`src/rtl/frame_draw_scheduler_pkg.sv`:
```
// Shared types and constants for the per-frame draw scheduler.
package frame_draw_scheduler_pkg;

    // Sequencer states; ARM/DRAW/GAP are visited once per client, in order.
    typedef enum logic [2:0] {
        IDLE = 3'd0,
        ARM  = 3'd1,
        DRAW = 3'd2,
        GAP  = 3'd3,
        DONE = 3'd4
    } state_t;

    // Client indices; the draw order is fixed and follows these values.
    localparam int CLIENT_CATCHER = 0;
    localparam int CLIENT_MEAT    = 1;
    localparam int CLIENT_SCORE   = 2;

    // Visible game area in pixels.
    localparam int SCREEN_W = 120;
    localparam int SCREEN_H = 120;

endpackage

```
`src/rtl/frame_draw_scheduler_tick.sv`:
```
// Frame period counter: free-running while the game runs, held at 0 otherwise.
module frame_tick_gen #(
    parameter int FRAME_TICKS = 833333
) (
    input  logic clock,
    input  logic reset,
    input  logic run,
    output logic tick
);

    localparam int CW = (FRAME_TICKS > 1) ? $clog2(FRAME_TICKS) : 1;

    logic [CW-1:0] count;

    assign tick = (count == CW'(FRAME_TICKS - 1));

    // Count 0..FRAME_TICKS-1 and wrap; a stopped game parks the count at 0.
    // NOTE: state registers use non-blocking assignments so every flop samples pre-edge values.
    always_ff @(posedge clock) begin
        if (!reset || !run) begin
            count <= '0;
        end else if (tick) begin
            count <= '0;
        end else begin
            count <= count + CW'(1);
        end
    end

endmodule

```
`src/rtl/frame_draw_scheduler.sv`:
```
// Per-frame draw sequencer: arms each drawer in turn and funnels its pixels to the VGA adapter.
module frame_draw_scheduler
    import frame_draw_scheduler_pkg::*;
#(
    parameter int FRAME_TICKS    = 833333,
    parameter int N_CLIENTS      = 3,
    parameter int TIMEOUT_CYCLES = 4096
) (
    input  logic                   clock,
    input  logic                   reset,
    input  logic                   run,
    input  logic [N_CLIENTS-1:0]   finish_in,
    input  logic [8*N_CLIENTS-1:0] x_in,
    input  logic [7*N_CLIENTS-1:0] y_in,
    input  logic [3*N_CLIENTS-1:0] color_in,
    output logic [N_CLIENTS-1:0]   draw_req,
    output logic                   enable_tracking,
    output logic [7:0]             x,
    output logic [6:0]             y,
    output logic [2:0]             color,
    output logic                   plot,
    output logic                   frame_done,
    output logic                   overrun,
    output logic                   timeout_err
);

    localparam int KW = (N_CLIENTS > 1) ? $clog2(N_CLIENTS) : 1;
    localparam int WW = (TIMEOUT_CYCLES > 1) ? $clog2(TIMEOUT_CYCLES) : 1;

    state_t        state_q, state_d;
    logic [KW-1:0] idx_q, idx_d;
    logic [WW-1:0] wd_q;
    logic          tick;
    logic          plot_d;
    logic          abort;

    // Per-client views of the packed drawer buses.
    logic [N_CLIENTS-1:0][7:0] x_arr;
    logic [N_CLIENTS-1:0][6:0] y_arr;
    logic [N_CLIENTS-1:0][2:0] color_arr;

    assign x_arr     = x_in;
    assign y_arr     = y_in;
    assign color_arr = color_in;

    frame_tick_gen #(
        .FRAME_TICKS(FRAME_TICKS)
    ) u_tick (
        .clock(clock),
        .reset(reset),
        .run  (run),
        .tick (tick)
    );

    // Next-state and Moore outputs of the client sequencer.
    // NOTE: every output of this block gets a default first so no path can infer a latch.
    always_comb begin
        state_d    = state_q;
        idx_d      = idx_q;
        draw_req   = '0;
        frame_done = 1'b0;
        plot_d     = 1'b0;
        abort      = 1'b0;
        unique case (state_q)
            IDLE: begin
                if (tick && run) begin
                    idx_d   = '0;
                    state_d = ARM;
                end
            end
            ARM: begin
                draw_req = N_CLIENTS'(1) << idx_q;
                state_d  = DRAW;
            end
            DRAW: begin
                draw_req = N_CLIENTS'(1) << idx_q;
                if (finish_in[idx_q]) begin
                    // A finish on the expiry cycle still counts as a clean finish.
                    state_d = GAP;
                end else begin
                    plot_d = 1'b1;
                    if (wd_q == WW'(TIMEOUT_CYCLES - 1)) begin
                        abort   = 1'b1;
                        state_d = GAP;
                    end
                end
            end
            GAP: begin
                if (idx_q == KW'(N_CLIENTS - 1)) begin
                    state_d = DONE;
                end else begin
                    idx_d   = idx_q + KW'(1);
                    state_d = ARM;
                end
            end
            DONE: begin
                frame_done = 1'b1;
                state_d    = IDLE;
            end
            default: state_d = IDLE;
        endcase
    end

    // Sequencer state, client index and the tracking enable (low whenever a drawer is armed).
    always_ff @(posedge clock) begin
        if (!reset) begin
            state_q         <= IDLE;
            idx_q           <= '0;
            enable_tracking <= 1'b0;
        end else begin
            state_q         <= state_d;
            idx_q           <= idx_d;
            enable_tracking <= (state_d == IDLE) && run;
        end
    end

    // Watchdog: restarts on arm, counts every cycle the drawer holds the bus.
    always_ff @(posedge clock) begin
        if (!reset) begin
            wd_q <= '0;
        end else if (state_q == ARM) begin
            wd_q <= '0;
        end else if (state_q == DRAW) begin
            wd_q <= wd_q + WW'(1);
        end
    end

    // Pixel stage: capture the active drawer's output; plot only pixels produced in response to draw.
    always_ff @(posedge clock) begin
        if (!reset) begin
            x     <= '0;
            y     <= '0;
            color <= '0;
            plot  <= 1'b0;
        end else begin
            plot <= plot_d;
            if (state_q == ARM || state_q == DRAW) begin
                x     <= x_arr[idx_q];
                y     <= y_arr[idx_q];
                color <= color_arr[idx_q];
            end
        end
    end

    // Sticky error flags: missed frame tick and aborted drawer.
    always_ff @(posedge clock) begin
        if (!reset) begin
            overrun     <= 1'b0;
            timeout_err <= 1'b0;
        end else begin
            if (tick && state_q != IDLE) overrun <= 1'b1;
            if (abort) timeout_err <= 1'b1;
        end
    end

endmodule

```
`config.mk`:
```
export PLATFORM = ihp-sg13g2
export DESIGN_NAME = frame_draw_scheduler
export DESIGN_NICKNAME = d
export VERILOG_FILES = /design/src/rtl/frame_draw_scheduler_pkg.sv /design/src/rtl/frame_draw_scheduler_tick.sv /design/src/rtl/frame_draw_scheduler.sv
export SDC_FILE = /design/constraint.sdc
export NUM_CORES = 1
export LEC_CHECK = 0
export CORE_UTILIZATION = 50
export CTS_CLUSTER_SIZE = 6
export DETAILED_ROUTE_END_ITERATION = 16
export DONT_BUFFER_PORTS = 1
export GPL_TIMING_DRIVEN = 0
export PLACE_DENSITY = 0.75
export RECOVER_POWER = 100
export SLEW_MARGIN = 15
export SYNTH_ARGS = -nofsm -noshare
export SYNTH_HDL_FRONTEND = slang
export SYNTH_SLANG_ARGS = --single-unit
export TNS_END_PERCENT = 100
```
`constraint.sdc`:
```
create_clock -name clock -period 3.23 [get_ports clock]
set_clock_uncertainty 0.15 [all_clocks]
set_input_delay 0.323 -clock clock [delete_from_list [all_inputs] [get_ports clock]]
set_output_delay 0.323 -clock clock [all_outputs]
set_load 0.1 [all_outputs]
```
### After elaboration in Yosys (flattened, before gate mapping)

Cells that the tools add are included.

* mux-type cells: 22
* order comparisons: 1
* add/sub/neg operators: 3
* reduce and logical (&&, ||, !) cells: 16
* bitwise logic cells: 1
* eq/ne operators: 9
* shift-type cells: 1

Operators with widths (count)
* $add A20 B1 Y20 const B: 1
* $eq A20 B20 Y1 const B: 1
* $mux W3: 6
* $bmux W8 S2: 1
* $bmux W7 S2: 1
* $add A12 B1 Y12 const B: 1
* $eq A12 B12 Y1 const B: 1
* $pmux W3 S4: 1
* $mux W8: 1
* $mux W7: 1
* $bmux W3 S2: 1
* $eq A3 B2 Y1 const B: 2
* $logic_not A3 Y1: 2
* $mux W1: 6
* $reduce_or A2 Y1: 3
* $mux W2: 2
* $ne A2 B2 Y1 const B: 2
* $pmux W2 S2: 1
* $eq A3 B1 Y1 const B: 1
* $eq A3 B3 Y1 const B: 1
* $logic_and A1 B1 Y1: 3
* $lt A2 B3 Y1 const B: 1
* $reduce_and A3 Y1: 1
* $reduce_bool A3 Y1: 1
* 9 further kinds: 11

* input bits: 60
* output and inout bits: 26
* flip-flop bits (word level): 59

### Logic depth before layout (Yosys ltp)

Gate-level depths: netlist of the first run.

* depth after elaboration: 6
* depth in mapped cells: 7
* mapped depth without buffers: 5

### Cells and area by module

Synthesis of the first run repeated with hierarchy kept, for this count alone.

* cell total of the unflattened synthesis: 369
* area total of the unflattened synthesis: 6112.0 µm²

By module, submodules not included
* frame_draw_scheduler: cells each 257, instances 1, sequential area each 1910.6 µm², area an instance 4114.3 µm²
* frame_tick_gen: cells each 112, instances 1, sequential area each 979.8 µm², area an instance 1997.7 µm²

### Least setup slack after synthesis of the first run

No wires, ideal clock.

* kind: reg-to-reg
* start point: reg idx_q[1]
* end point: reg color[0]
* path buffers: 2
* path slack: 1191 ps
* required time: 2949 ps
* period minus slack after synthesis: 2039 ps
* stages on the path, launching flop included: 6
* arrival: 1758 ps
* cells stage by stage: dfrbpq_1 -> buf_1 -> buf_1 -> nor3_1 -> a221oi_1 -> nor2_1

* longest elaborated chain between the ends: 2

Ends and longest elaborated chain
* start, declared: RTL line frame_draw_scheduler.sv:31 `logic [KW-1:0] idx_q, idx_d;`
* start signal, assigned: RTL line frame_draw_scheduler.sv:112 `idx_q <= idx_d;`
* $bmux W3 S2: RTL line frame_draw_scheduler.sv:140 `color <= color_arr[idx_q];`
* $mux W3 (not written as such): RTL line frame_draw_scheduler.sv:140
* end signal, assigned: RTL line frame_draw_scheduler.sv:140
* end, declared: RTL line frame_draw_scheduler.sv:20 `output logic [2:0] color,`

Every way passes these cells. The select of a mux whose other input is x is not followed.
A chain may end at the register's enable or synchronous reset.

### Final worst setup path of the first run

* start point: reg state_q[0]
* end point: out draw_req[1]

* longest elaborated chain between the ends: 3
* elaborated cells on any way between the ends: 4
* classes of those cells: eq/ne (2); mux (1); reduce/logical (1)

Ends and longest elaborated chain
* start, declared: RTL line frame_draw_scheduler.sv:30 `state_t state_q, state_d;`
* start signal, assigned: RTL line frame_draw_scheduler.sv:111 `state_q <= state_d;`
* $eq A3 B1 Y1 or $eq A3 B2 Y1 (tied branches): RTL line frame_draw_scheduler.sv:64 `unique case (state_q)`
* $reduce_or A2 Y1 (no source line) *
* $mux W3 *
* end, declared: RTL line frame_draw_scheduler.sv:16 `output logic [N_CLIENTS-1:0] draw_req,`

Mark *: on every way between the ends. The rest lies on a longest branch, timed or not.

==> Flow_metrics.wiki, run 1 <==
{| class="wikitable"
! Metric !! Value
|-
| Status || complete, but fails checks
|-
| Failing checks || fanout limit
|-
| Critical path class || flip-flop to output port
|-
| Post-detailed-placement half-perimeter wirelength || 7944 microns
|-
| TritonCTS clock tree || built
|-
| Via count || approximately 2,400
|-
| Detailed-route vias per instance || 5.837
|-
| Cells on Worst Hold Path || 2
|-
| Total negative slack for setup checks || 0 ns
|-
| Clock-pin slew reported for the worst setup and hold paths after clock tree synthesis || 0.03 ns
|-
| Fillcell total || 530
|-
| Number of warning messages in the yosys log || 1
|-
| CP Max Fanout || 8
|-
| Worst path arrival time || approximately 2.3 ns
|-
| Sort of element at the start of the critical path || flip-flop
|-
| Syn Inst Count || 310
|-
| Area of all sequential standard cells || between 0.002 and 0.003 sq mm
|-
| Number of nets still failing antenna checks after routing || 0
|-
| Cell type contributing the most total cell area after synthesis || sg13g2_dfrbpq_1
|-
| Gates resized, CTS repair || 0
|-
| Pin count of the biggest net entering global routing || 17
|-
| RSZ-0062 raised after global routing || no
|-
| Final instance area || 0.006516 sq mm
|-
| Share of final-layout standard cells stronger than drive strength 1 || under 10%
|-
| Htree depth || 4
|-
| Dominant cell by count in the synthesized netlist || sg13g2_dfrbpq_1
|-
| Worst r2r src || state_q[0]$_SDFF_PN0_
|-
| X dimension of the die || around 140 microns
|-
| Dpl cell area || 0.006055 sq mm
|-
| Vertical die dimension || 140.1 microns
|-
| Max-fanout violation count || 1
|-
| Wire length of the first global-routing pass || 15,800 microns
|-
| Grt total ovfl || 0
|-
| Clock tree root buffer cell || sg13g2_buf_4
|-
| Syn-to-layout area delta || 18.09%
|-
| Number of clock sinks || 59
|-
| VDD IR max || 1.601 mV
|-
| Number of endpoints with negative hold slack in the final report || 0
|-
| Hold_sp || color_in[0]
|-
| Average cell area after synthesis || 17.80 sq um
|-
| Max Fclk || 366.8 MHz
|-
| Effective utilization at floorplan || 51.66%
|-
| Portion of the post-synthesis area used by sequential elements || 52.38%
|-
| Nets@finish || between 400 and 500
|-
| Worst Path Required || approximately 2.8 ns
|-
| Via count of the first global-routing pass || 2,386
|-
| Max Transition Viols Final || 0
|-
| Multi-input gate area || 0.002424 sq mm
|-
| Port bufs || 0
|-
| DRC violation count after routing || 0
|-
| Routed wirelength normalized by instance count || 24.42 microns
|-
| Floorplan core area || between 0.01 and 0.015 sq mm
|-
| Latest clock arrival within the worst-skew pair || 0.33 ns
|-
| Count of state elements after synthesis || 59
|-
| Shortest clock period the worst path allows after layout || ~2.7 ns
|-
| Number of distinct library cells after synthesis || 28
|-
| Transition at the pin with the smallest max-transition slack || 1.390 ns
|-
| Cell area after synthesis || ~0.0055 sq mm
|-
| Hold/Removal Path Class || input port to flip-flop
|-
| Worst max-slew margin expressed relative to the limit || 44.56%
|-
| Top FF cell, synth || sg13g2_dfrbpq_1
|-
| Area share of the largest cell type after synthesis || a little over half
|-
| Most numerous cell types in the synthesized netlist || sg13g2_dfrbpq_1 (59), sg13g2_nor2_1 (42), sg13g2_nor3_1 (25)
|-
| Number of inserted diodes || 0
|-
| Count of cells along the worst register-to-register path || 7
|-
| Power density over cell area || 246.9 mW/mm^2
|-
| All-Layer GR Usage || approximately 7.3%
|-
| Site row count || 27
|-
| Leak Pwr || 0.2943 uW
|-
| Full die area || 0.01961 sq mm
|-
| Gp weighted congestion || 0.4781
|-
| Total Routed Length || 10,010 microns
|-
| Max cap viols || 0
|-
| Inserted Clock Buffers || 17
|-
| Final period utilization || around 84%
|-
| Initial DRC count || 86
|-
| Number of detailed-routing iterations run before antenna repair || 4
|-
| CTS Buffer Depth || 2
|-
| Crit. Startpoint || state_q[0]$_SDFF_PN0_
|-
| Synth top area cells || sg13g2_dfrbpq_1 (52%), sg13g2_mux2_1 (5.9%), sg13g2_nor2_1 (5.5%)
|-
| Initial antenna violation count || 0
|-
| Tap Count || 0
|-
| Top Ports || 86
|-
| Setup violations, final || 0
|-
| Critical path capture point type || output port
|}
stage by stage:
step                cells  util, %  worst slack [ns]  power (uW)  hold WS [ns]
global route          410    61.01            0.4047        1663     0.0008000
CTS                   408    60.92            0.4833        1620      0.004888
global placement      368    55.61            0.9822        1027        0.1665
detailed placement    384    56.69            0.8355        1028        0.1692
floorplan             368        -             1.191        1023        0.1467
finish                410    61.01            0.5038        1608       0.01492
final timing paths:
path / endpoint / slack (ns)
setup / recovery: draw_req[1] / 0.50
hold reg to reg: u_tick.count[0]$_SDFF_PP0_ / 0.18
setup reg to reg: color[0]$_SDFFE_PN0P_ / 0.85
hold / removal: color[0]$_SDFFE_PN0P_ / 0.01
report_power, final:
group | internal, uW | switching, uW | total (uW)
Combinational | 11.1 | 18.4 | 29.6
Clock | 377 | 208 | 585
Sequential | 990 | 3.34 | 994
logic make-up (layout without fill, tap and decap cells):
family,after synthesis,after routing,share of synthesized area [%]
and+or+nand+nor,146,146,23.55
DFF,59,59,52.38
xor gates and xnor gates,32,32,8.418
AOI/OAI and AO/OA,28,28,6.444
buffers and inverters,26,68,3.157
muxes,18,18,5.919
other,1,59,0.1315
layout by cell type, fill, tap and decap left out, types with 4 or more instances in the layout:
cell type	instances
sg13g2_xnor2_1	13
sg13g2_nor3_1	25
sg13g2_dfrbpq_1	59
sg13g2_buf_1	33
sg13g2_buf_8	16
sg13g2_nor2b_1	21
sg13g2_nor4_1	5
sg13g2_dlygate4sd3_1	4
sg13g2_xor2_1	19
sg13g2_tiehi	59
sg13g2_a21oi_1	5
sg13g2_and2_1	4
sg13g2_mux2_1	18
sg13g2_nand2b_1	5
sg13g2_nand2_1	15
sg13g2_a221oi_1	18
sg13g2_nand4_1	10
sg13g2_nand3_1	12
sg13g2_nor2_1	42
sg13g2_inv_1	14
flip-flops by register name (all words and copies together), names as in the netlist, 2 cells and up:
register and flops:
x 8, wd_q 12, u_tick.count 20, state_q 3, idx_q 2, y 7
color 3
critical path, cell delays in order, from the launching register on:
cell	delay [ns]
sg13g2_dfrbpq_1	0.17
sg13g2_buf_1	0.08
sg13g2_buf_1	0.17
sg13g2_xor2_1	0.14
sg13g2_nand2b_1	0.11
sg13g2_buf_1	0.12
sg13g2_buf_1	0.14
sg13g2_nor3_1	0.98
area by class of cell:
cell class | count | area share, %
Timing Repair Buffer | 20 | 2.785
Clock inverter | 5 | 0.4177
Inverter | 9 | 0.7519
Multi-Input combinational cell | 224 | 37.20
Clock buffer | 17 | 6.015
Sequential cell | 59 | 44.36
Tie cell | 59 | 6.572
Buffer | 17 | 1.894
metal layers:
layer | vias to the layer above | global-route usage [%] | routed length [microns]
Metal2 | 1072 | 19.25 | 5631
Metal1 | 1268 | - | -
Metal3 | 53 | 10.94 | 4155
Metal5 | - | 0 | 0
Metal4 | 0 | 0 | 225
repair_timing:
action / CTS / global route
setup buffers: 0 / 0
endpoints found under the hold margin: 4 / 2
hold buffers: 2 / 2
Note: power is estimated with default switching activity, not from simulation.
==> run 2, diff against run 1 <==
==> constraint.sdc (replaced) <==
create_clock -name clock -period 2.9 [get_ports clock]
set_clock_uncertainty 0.15 [all_clocks]
set_input_delay 0.29 -clock clock [delete_from_list [all_inputs] [get_ports clock]]
set_output_delay 0.29 -clock clock [all_outputs]
set_load 0.1 [all_outputs]
==> run 2 against run 1 <==
Against the previous run: the flow still finishes with violations (fanout limit); utilization is 2.6 points higher; flip-flop and latch count did not move; first-iteration DRC count grew 65%; combinational power increased by 64%; total power rose by 12%; wire length rose by 7.4%; critical path depth unchanged; worst hold slack got worse by 0.0026 ns; clock power grew 12%; final area rose by 4.3%; worst setup slack lost 0.31 ns; cell count up 4.1%; critical path type unchanged; critical endpoint unchanged; largest cell class unchanged; largest power group unchanged.
==> Flow_metrics.wiki, run 2 (same netlist as run 1, synthesis figures left out) <==
{| class="wikitable"
! Metric !! Value
|-
| Highest-delay cell along the critical path || sg13g2_nor3_1
|-
| Sort of element at the start of the critical path || flip-flop
|-
| Switching fraction of total power || 14.40% (+0.10 points)
|-
| Area of all sequential standard cells || 0.002890 sq mm (unchanged)
|-
| Htree depth || 4 (unchanged)
|-
| Critical path capture point type || output port
|-
| VDD IR max || 1.808 mV (+13%)
|-
| Top Ports || 86 (unchanged)
|-
| Number of nets still failing antenna checks after routing || 0 (unchanged)
|-
| Floorplan core area || 0.01068 sq mm (unchanged)
|-
| Total negative slack for setup checks || 0 ns (unchanged)
|-
| Worst path arrival time || 2.26 ns (about the same)
|-
| Max Fclk || approximately 370 MHz
|-
| Number of endpoints with negative hold slack in the final report || 0 (unchanged)
|-
| Shortest clock period the worst path allows after layout || between 2 and 3 ns
|-
| Max FFs per register || 20 (unchanged)
|-
| Grt total ovfl || 0 (unchanged)
|-
| Site row count || 27 (unchanged)
|-
| Worst-case setup slack after placement || 0.5055 ns (-0.3300 ns)
|-
| Syn-to-layout area delta || 23.12%
|-
| Kind of cell adding the most delay to the critical path || simple AND/OR/NAND/NOR gates
|-
| Final standard cell utilization of the core || 63.61% (+2.6 points)
|-
| Cell breakdown of the critical path || buf_1 -> buf_1 -> xor2_1 -> nand2b_1 -> buf_1 -> buf_1 -> nor3_1
|-
| Fillcell total || 506 (-4.5%)
|-
| Clk pwr share || 36.1% (-0.3 points)
|-
| CP Max Fanout || 8 (unchanged)
|-
| Failing checks || fanout limit
|-
| Status || complete, but fails checks
|-
| Critical path class || flip-flop to output port
|-
| CP Buf/Inv Count || 4 (unchanged)
|-
| Post-CTS Repair Setup Buffers || 0 (unchanged)
|-
| Part of the power in registers || 61.2% (-0.6 points)
|-
| Total Routed Length || 10,760 microns (+7.4%)
|-
| Crit path largest cell delay || 0.99 ns (about the same)
|-
| Vertical die dimension || 140.1 microns (unchanged)
|-
| Pin count of the biggest net entering global routing || 17 (unchanged)
|-
| CTS Buffer Depth || 2 (unchanged)
|-
| Setup violations, final || 0 (unchanged)
|-
| Initial DRC count || 142 (+65%)
|-
| Number of detailed-routing iterations run before antenna repair || 4 (unchanged)
|-
| TritonCTS clock tree || built
|-
| RSZ-0062 raised after global routing || no
|-
| Inserted Clock Buffers || 17 (unchanged)
|-
| Cell seen most often among critical-path stages || sg13g2_buf_1
|-
| Number of inserted diodes || 0 (unchanged)
|-
| Detailed-route vias per instance || 5.909 (+1.2%)
|-
| All-Layer GR Usage || 7.794% (+0.50 points)
|-
| Clock-pin slew reported for the worst setup and hold paths after clock tree synthesis || 0.03 ns (about the same)
|-
| Max Transition Viols Final || 0 (unchanged)
|-
| Biggest registers after layout || u_tick.count x20, wd_q x12, x x8
|-
| Clock tree root buffer cell || sg13g2_buf_4
|-
| Hold/Removal Path Class || input port to flip-flop
|-
| Share of final-layout standard cells stronger than drive strength 1 || 4.450% (-0.18 points)
|-
| Multi-input gate area || 0.002424 sq mm (unchanged)
|-
| Post-detailed-placement half-perimeter wirelength || 7944 microns (unchanged)
|-
| Power density over cell area || 266.2 mW/mm^2 (+7.8%)
|-
| Routed wirelength normalized by instance count || 25.19 microns (+3.2%)
|-
| Gates resized, CTS repair || 0 (unchanged)
|-
| Worst Setup Slack, final || 0.1981 ns (-0.3057 ns)
|-
| Switching component of the power || 260.4 uW (+13%)
|-
| Leak Pwr || 0.2844 uW (-3.3%)
|-
| Initial antenna violation count || 0 (unchanged)
|-
| Via count || 2,523 (+5.4%)
|-
| Max-fanout violation count || 1 (unchanged)
|-
| Port bufs || 0 (unchanged)
|-
| Most frequent cells in the layout || sg13g2_dfrbpq_1 (59), sg13g2_tiehi (59), sg13g2_nor2_1 (42)
|-
| Gp weighted congestion || 0.4781 (unchanged)
|-
| Via count of the first global-routing pass || 2,469 (+3.5%)
|-
| Final period utilization || 93.17%
|-
| DRC violation count after routing || 0 (unchanged)
|-
| Nets@finish || 484 (+3.6%)
|-
| Most flop-heavy register || u_tick.count
|-
| Latest clock arrival within the worst-skew pair || 0.33 ns (about the same)
|-
| Worst max-slew margin expressed relative to the limit || 44.38% (-0.18 points)
|-
| Wire length of the first global-routing pass || 16,850 microns (+6.6%)
|-
| Combinational power share || 2.7% (+0.9 points)
|-
| Max cap viols || 0 (unchanged)
|-
| X dimension of the die || 140.1 microns (unchanged)
|-
| Internal Pwr Total || 1547 uW (+12%)
|-
| Tap Count || 0 (unchanged)
|-
| Worst Path Required || 2.46 ns (-0.30 ns)
|-
| Effective utilization at floorplan || 51.66% (unchanged)
|-
| Number of clock sinks || 59 (unchanged)
|-
| Full die area || 0.01961 sq mm (unchanged)
|-
| Transition at the pin with the smallest max-transition slack || 1.395 ns (+0.004539 ns)
|}
## run 2: cell type report
cell class              count  share of cell area, %
inverters                   9                 0.7212
clock inverters             5                 0.4006
repair buffers             37                  6.757
multi-input cells         224                  35.68
plain buffers              17                  1.816
flip-flops and latches     59                  42.55
tie cells                  59                  6.303
clock buffers              17                  5.769
## run 2: repair_timing
| item | CTS | global route |
|---|---|---|
| hold buffers | 19 | 2 |
| hold endpoints to repair | 23 | 2 |
| endpoints found under the setup margin | 0 | 0 |
## run 2: routing by layer
layer,vias to the layer above,share of wire (%),routed length (microns),GRT usage [%]
Metal3,74,39,4248,10.99
Metal1,1304,-,-,-
Metal4,0,4.2,457,0
Metal2,1145,56,6051,21.49
Metal5,-,0,0,0
## run 2: stage by stage
stage	hold slack, ns	area (sq um)	power (uW)	std cells
floorplan	0.1467	5939	1140	368
global placement	0.1665	5939	1144	368
detailed placement	0.1692	6055	1145	384
CTS	0.0003803	6784	1818	425
global route	0.001010	6793	1870	427
finish	0.01234	6793	1808	427
## run 2: worst register-to-register path: stages (launching register included)
cell and delay (ns):
sg13g2_dfrbpq_1 0.17, sg13g2_buf_1 0.08, sg13g2_buf_1 0.18, sg13g2_xor2_1 0.14, sg13g2_nand2b_1 0.11, sg13g2_nor3_1 1.06
sg13g2_a221oi_1 0.28, sg13g2_nor2_1 0.09
## run 2: worst paths after layout
kind,startpoint,endpoint,slack (ns),cells after the start
setup / recovery,state_q[0]$_SDFF_PN0_,draw_req[1],0.20,7
hold / removal,reset,y[0]$_SDFFE_PN0P_,0.01,2
setup reg to reg,state_q[0]$_SDFF_PN0_,color[0]$_SDFFE_PN0P_,0.51,7
hold reg to reg,u_tick.count[15]$_SDFF_PP0_,u_tick.count[15]$_SDFF_PP0_,0.18,2
## run 2: power groups by stage
stage | Sequential [uW] | Combinational [uW] | Clock, uW
global route | 1110 | 53.5 | 710
global placement | 1120 | 26.2 | 0
floorplan | 1120 | 22.7 | 0
detailed placement | 1120 | 27.6 | 0
finish | 1110 | 48.5 | 653
CTS | 1110 | 44.4 | 668
==> run 3, diff against run 2 <==
--- a/config.mk
+++ b/config.mk
@@ -5,12 +5,12 @@
 export SDC_FILE = /design/constraint.sdc
 export NUM_CORES = 1
 export LEC_CHECK = 0
-export CORE_UTILIZATION = 50
+export CORE_UTILIZATION = 40
 export CTS_CLUSTER_SIZE = 6
 export DETAILED_ROUTE_END_ITERATION = 16
 export DONT_BUFFER_PORTS = 1
 export GPL_TIMING_DRIVEN = 0
-export PLACE_DENSITY = 0.75
+export PLACE_DENSITY = 0.63
 export RECOVER_POWER = 100
 export SLEW_MARGIN = 15
 export SYNTH_ARGS = -nofsm -noshare
==> run 3 against run 2 <==
Against the previous run: worst hold slack lost 0.0020 ns; critical path depth is the same; global-route usage shrank 1.3 points; clock-buffer cell count is the same; largest power group unchanged; total power shrank 0.36%; the flow still finishes with violations (fanout limit).
==> Flow_metrics.wiki, run 3 (same netlist as run 1, synthesis figures left out) <==
{| class="wikitable"
! Metric !! Value
|-
| Grt total ovfl || 0 (unchanged)
|-
| Clock tree root buffer cell || sg13g2_buf_4
|-
| Most used routing layer in global routing || Metal2
|-
| Full die area || 0.02324 sq mm (+18%)
|-
| Sort of element at the start of the critical path || flip-flop
|-
| Gp weighted congestion || 0.5072 (+6.1%)
|-
| Latest clock arrival within the worst-skew pair || 0.33 ns (about the same)
|-
| Most flop-heavy register || u_tick.count
|-
| Initial antenna violation count || 0 (unchanged)
|-
| Metal3 demand-to-capacity share in global routing || 9.010% (-2.0 points)
|-
| Worst max-slew margin expressed relative to the limit || 44.14% (-0.24 points)
|-
| Routed wirelength normalized by instance count || 25.48 microns (+1.2%)
|-
| VDD IR max || 4.161 mV (+130%)
|-
| Power density over cell area || 269.4 mW/mm^2 (+1.2%)
|-
| Biggest registers after layout || u_tick.count x20, wd_q x12, x x8
|-
| Number of detailed-routing iterations run before antenna repair || 4 (unchanged)
|-
| Number of nets still failing antenna checks after routing || 0 (unchanged)
|-
| Site row count || 30 (+11%)
|-
| Clock-pin slew reported for the worst setup and hold paths after clock tree synthesis || 0.03 ns (about the same)
|-
| Max FFs per register || 20 (unchanged)
|-
| Inserted Clock Buffers || 17 (unchanged)
|-
| CTS Buffer Depth || 2 (unchanged)
|-
| Number of endpoints with negative hold slack in the final report || 0 (unchanged)
|-
| Syn-to-layout area delta || 21.21%
|-
| Port bufs || 0 (unchanged)
|-
| Critical path class || flip-flop to output port
|-
| Post-CTS Repair Setup Buffers || 0 (unchanged)
|-
| Total Routed Length || 10,700 microns (-0.50%)
|-
| X dimension of the die || 152.4 microns (+8.9%)
|-
| Initial DRC count || 142 (unchanged)
|-
| Transition at the pin with the smallest max-transition slack || 1.401 ns (+0.006017 ns)
|-
| TritonCTS clock tree || built
|-
| Cell seen most often among critical-path stages || sg13g2_buf_1
|-
| DRC violation count after routing || 0 (unchanged)
|-
| Max cap viols || 0 (unchanged)
|-
| Final period utilization || 95.03% (+1.9 points)
|-
| Critical path capture point type || output port
|-
| Max Transition Viols Final || 0 (unchanged)
|-
| Wire length of the first global-routing pass || 16,800 microns (-0.26%)
|-
| Crit path largest cell delay || 0.99 ns (about the same)
|-
| Cell breakdown of the critical path || buf_2 -> buf_1 -> xor2_1 -> nand2b_1 -> buf_1 -> buf_1 -> nor3_1
|-
| Failing checks || fanout limit
|-
| Floorplan core area || 0.01328 sq mm (+24%)
|-
| Max-fanout violation count || 1 (unchanged)
|-
| Setup violations, final || 0 (unchanged)
|-
| Placed Cells incl. Taps || 383 (-0.26%)
|-
| Final standard cell utilization of the core || 50.36% (-13 points)
|-
| Status || complete, but fails checks
|-
| CP Buf/Inv Count || 4 (unchanged)
|-
| RSZ-0062 raised after global routing || no
|-
| Htree depth || 4 (unchanged)
|-
| Total negative slack for setup checks || 0 ns (unchanged)
|-
| Worst Path Required || 2.46 ns (about the same)
|-
| Global-route track usage on Metal2 || 18.13% (-3.4 points)
|-
| Pin count of the biggest net entering global routing || 17 (unchanged)
|-
| Top Ports || 86 (unchanged)
|-
| Via count || 2,427 (-3.8%)
|-
| CP Max Fanout || 8 (unchanged)
|-
| Share of final-layout standard cells stronger than drive strength 1 || 4.762% (+0.31 points)
|-
| Effective utilization at floorplan || 41.54% (-10 points)
|-
| Detailed-route vias per instance || 5.779 (-2.2%)
|-
| Post-detailed-placement half-perimeter wirelength || 8241 microns (+3.7%)
|-
| Highest-delay cell along the critical path || sg13g2_nor3_1
|-
| All-Layer GR Usage || 6.511% (-1.3 points)
|-
| Number of clock sinks || 59 (unchanged)
|-
| Global routing Metal4 resource utilization || 0.05887% (+0.059 points)
|-
| Tap Count || 0 (unchanged)
|-
| Gates resized, CTS repair || 0 (unchanged)
|-
| Leak Pwr || 0.4400 uW (+55%)
|-
| Most frequent cells in the layout || sg13g2_dfrbpq_1 (59), sg13g2_tiehi (59), sg13g2_nor2_1 (43)
|-
| Post-route non-filler standard cell count || 420 (-1.6%)
|-
| Vertical die dimension || 152.4 microns (+8.9%)
|-
| Hold/Removal Path Class || input port to flip-flop
|-
| Shortest clock period the worst path allows after layout || 2.756 ns (+0.05400 ns)
|-
| Number of inserted diodes || 0 (unchanged)
|-
| Max Fclk || 362.9 MHz (-2.0%)
|-
| Hold-fix buffer count after cts || 13 (-6)
|-
| Worst path arrival time || 2.32 ns (+0.06 ns)
|-
| Nets@finish || 477 (-1.4%)
|-
| Kind of cell adding the most delay to the critical path || simple AND/OR/NAND/NOR gates
|-
| Via count of the first global-routing pass || 2,532 (+2.6%)
|}
run 3: cell type report:
type,instances,area [sq um]
plain buffers,17,125.2
clock buffers,17,391.9
clock inverters,5,27.22
fillers,770,6594
inverters,9,48.99
multi-input cells,224,2431
flip-flops and latches,59,2890
tie cells,59,428.2
repair buffers,30,344.7
run 3: path summary, 6_finish.rpt:
kind,end,slack (ns),from,cells past startpoint
min,y[0]$_SDFFE_PN0P_,0.01,y_in[7],2
max reg2reg,color[0]$_SDFFE_PN0P_,0.42,state_q[0]$_SDFF_PN0_,7
max,draw_req[1],0.14,state_q[0]$_SDFF_PN0_,7
min reg2reg,u_tick.count[15]$_SDFF_PP0_,0.18,u_tick.count[15]$_SDFF_PP0_,2
run 3: worst register-to-register path, delay by kind of cell (launching register included):
kind	cells	stage delay (ns)
flip-flops	1	0.17
AO/OA/AOI/OAI	1	0.30
buffers and inverters	2	0.24
AND/OR/NAND/NOR	3	1.34
XOR/XNOR	1	0.14
run 3: through the flow:
stage	hold WS (ns)	setup slack [ns]	cell area, sq um	total power, uW
5_1_grt	0.0001362	0.02487	6688	1858
4_1_cts	0.0006467	0.1116	6679	1811
3_5_place_dp	0.1751	0.4784	6047	1146
3_3_place_gp	0.1697	0.6596	5939	1144
6_report	0.01032	0.1441	6688	1802
2_1_floorplan	0.1467	0.8610	5939	1140
run 3: power by group:
part	internal, uW	switching (uW)	total (uW)
Sequential	1100	3.86	1110
Combinational	19.6	21.9	41.6
Clock	420	233	653
Total	1540	259	1800
run 3: per-layer routing:
metal / wire [microns] / vias to the layer above / part of all wire [%]
Metal1: - / 1285 / -
Metal2: 6333 / 1074 / 59
Metal3: 4091 / 66 / 38
Metal4: 276 / 2 / 2.6
Metal5: 1 / - / 0.0093
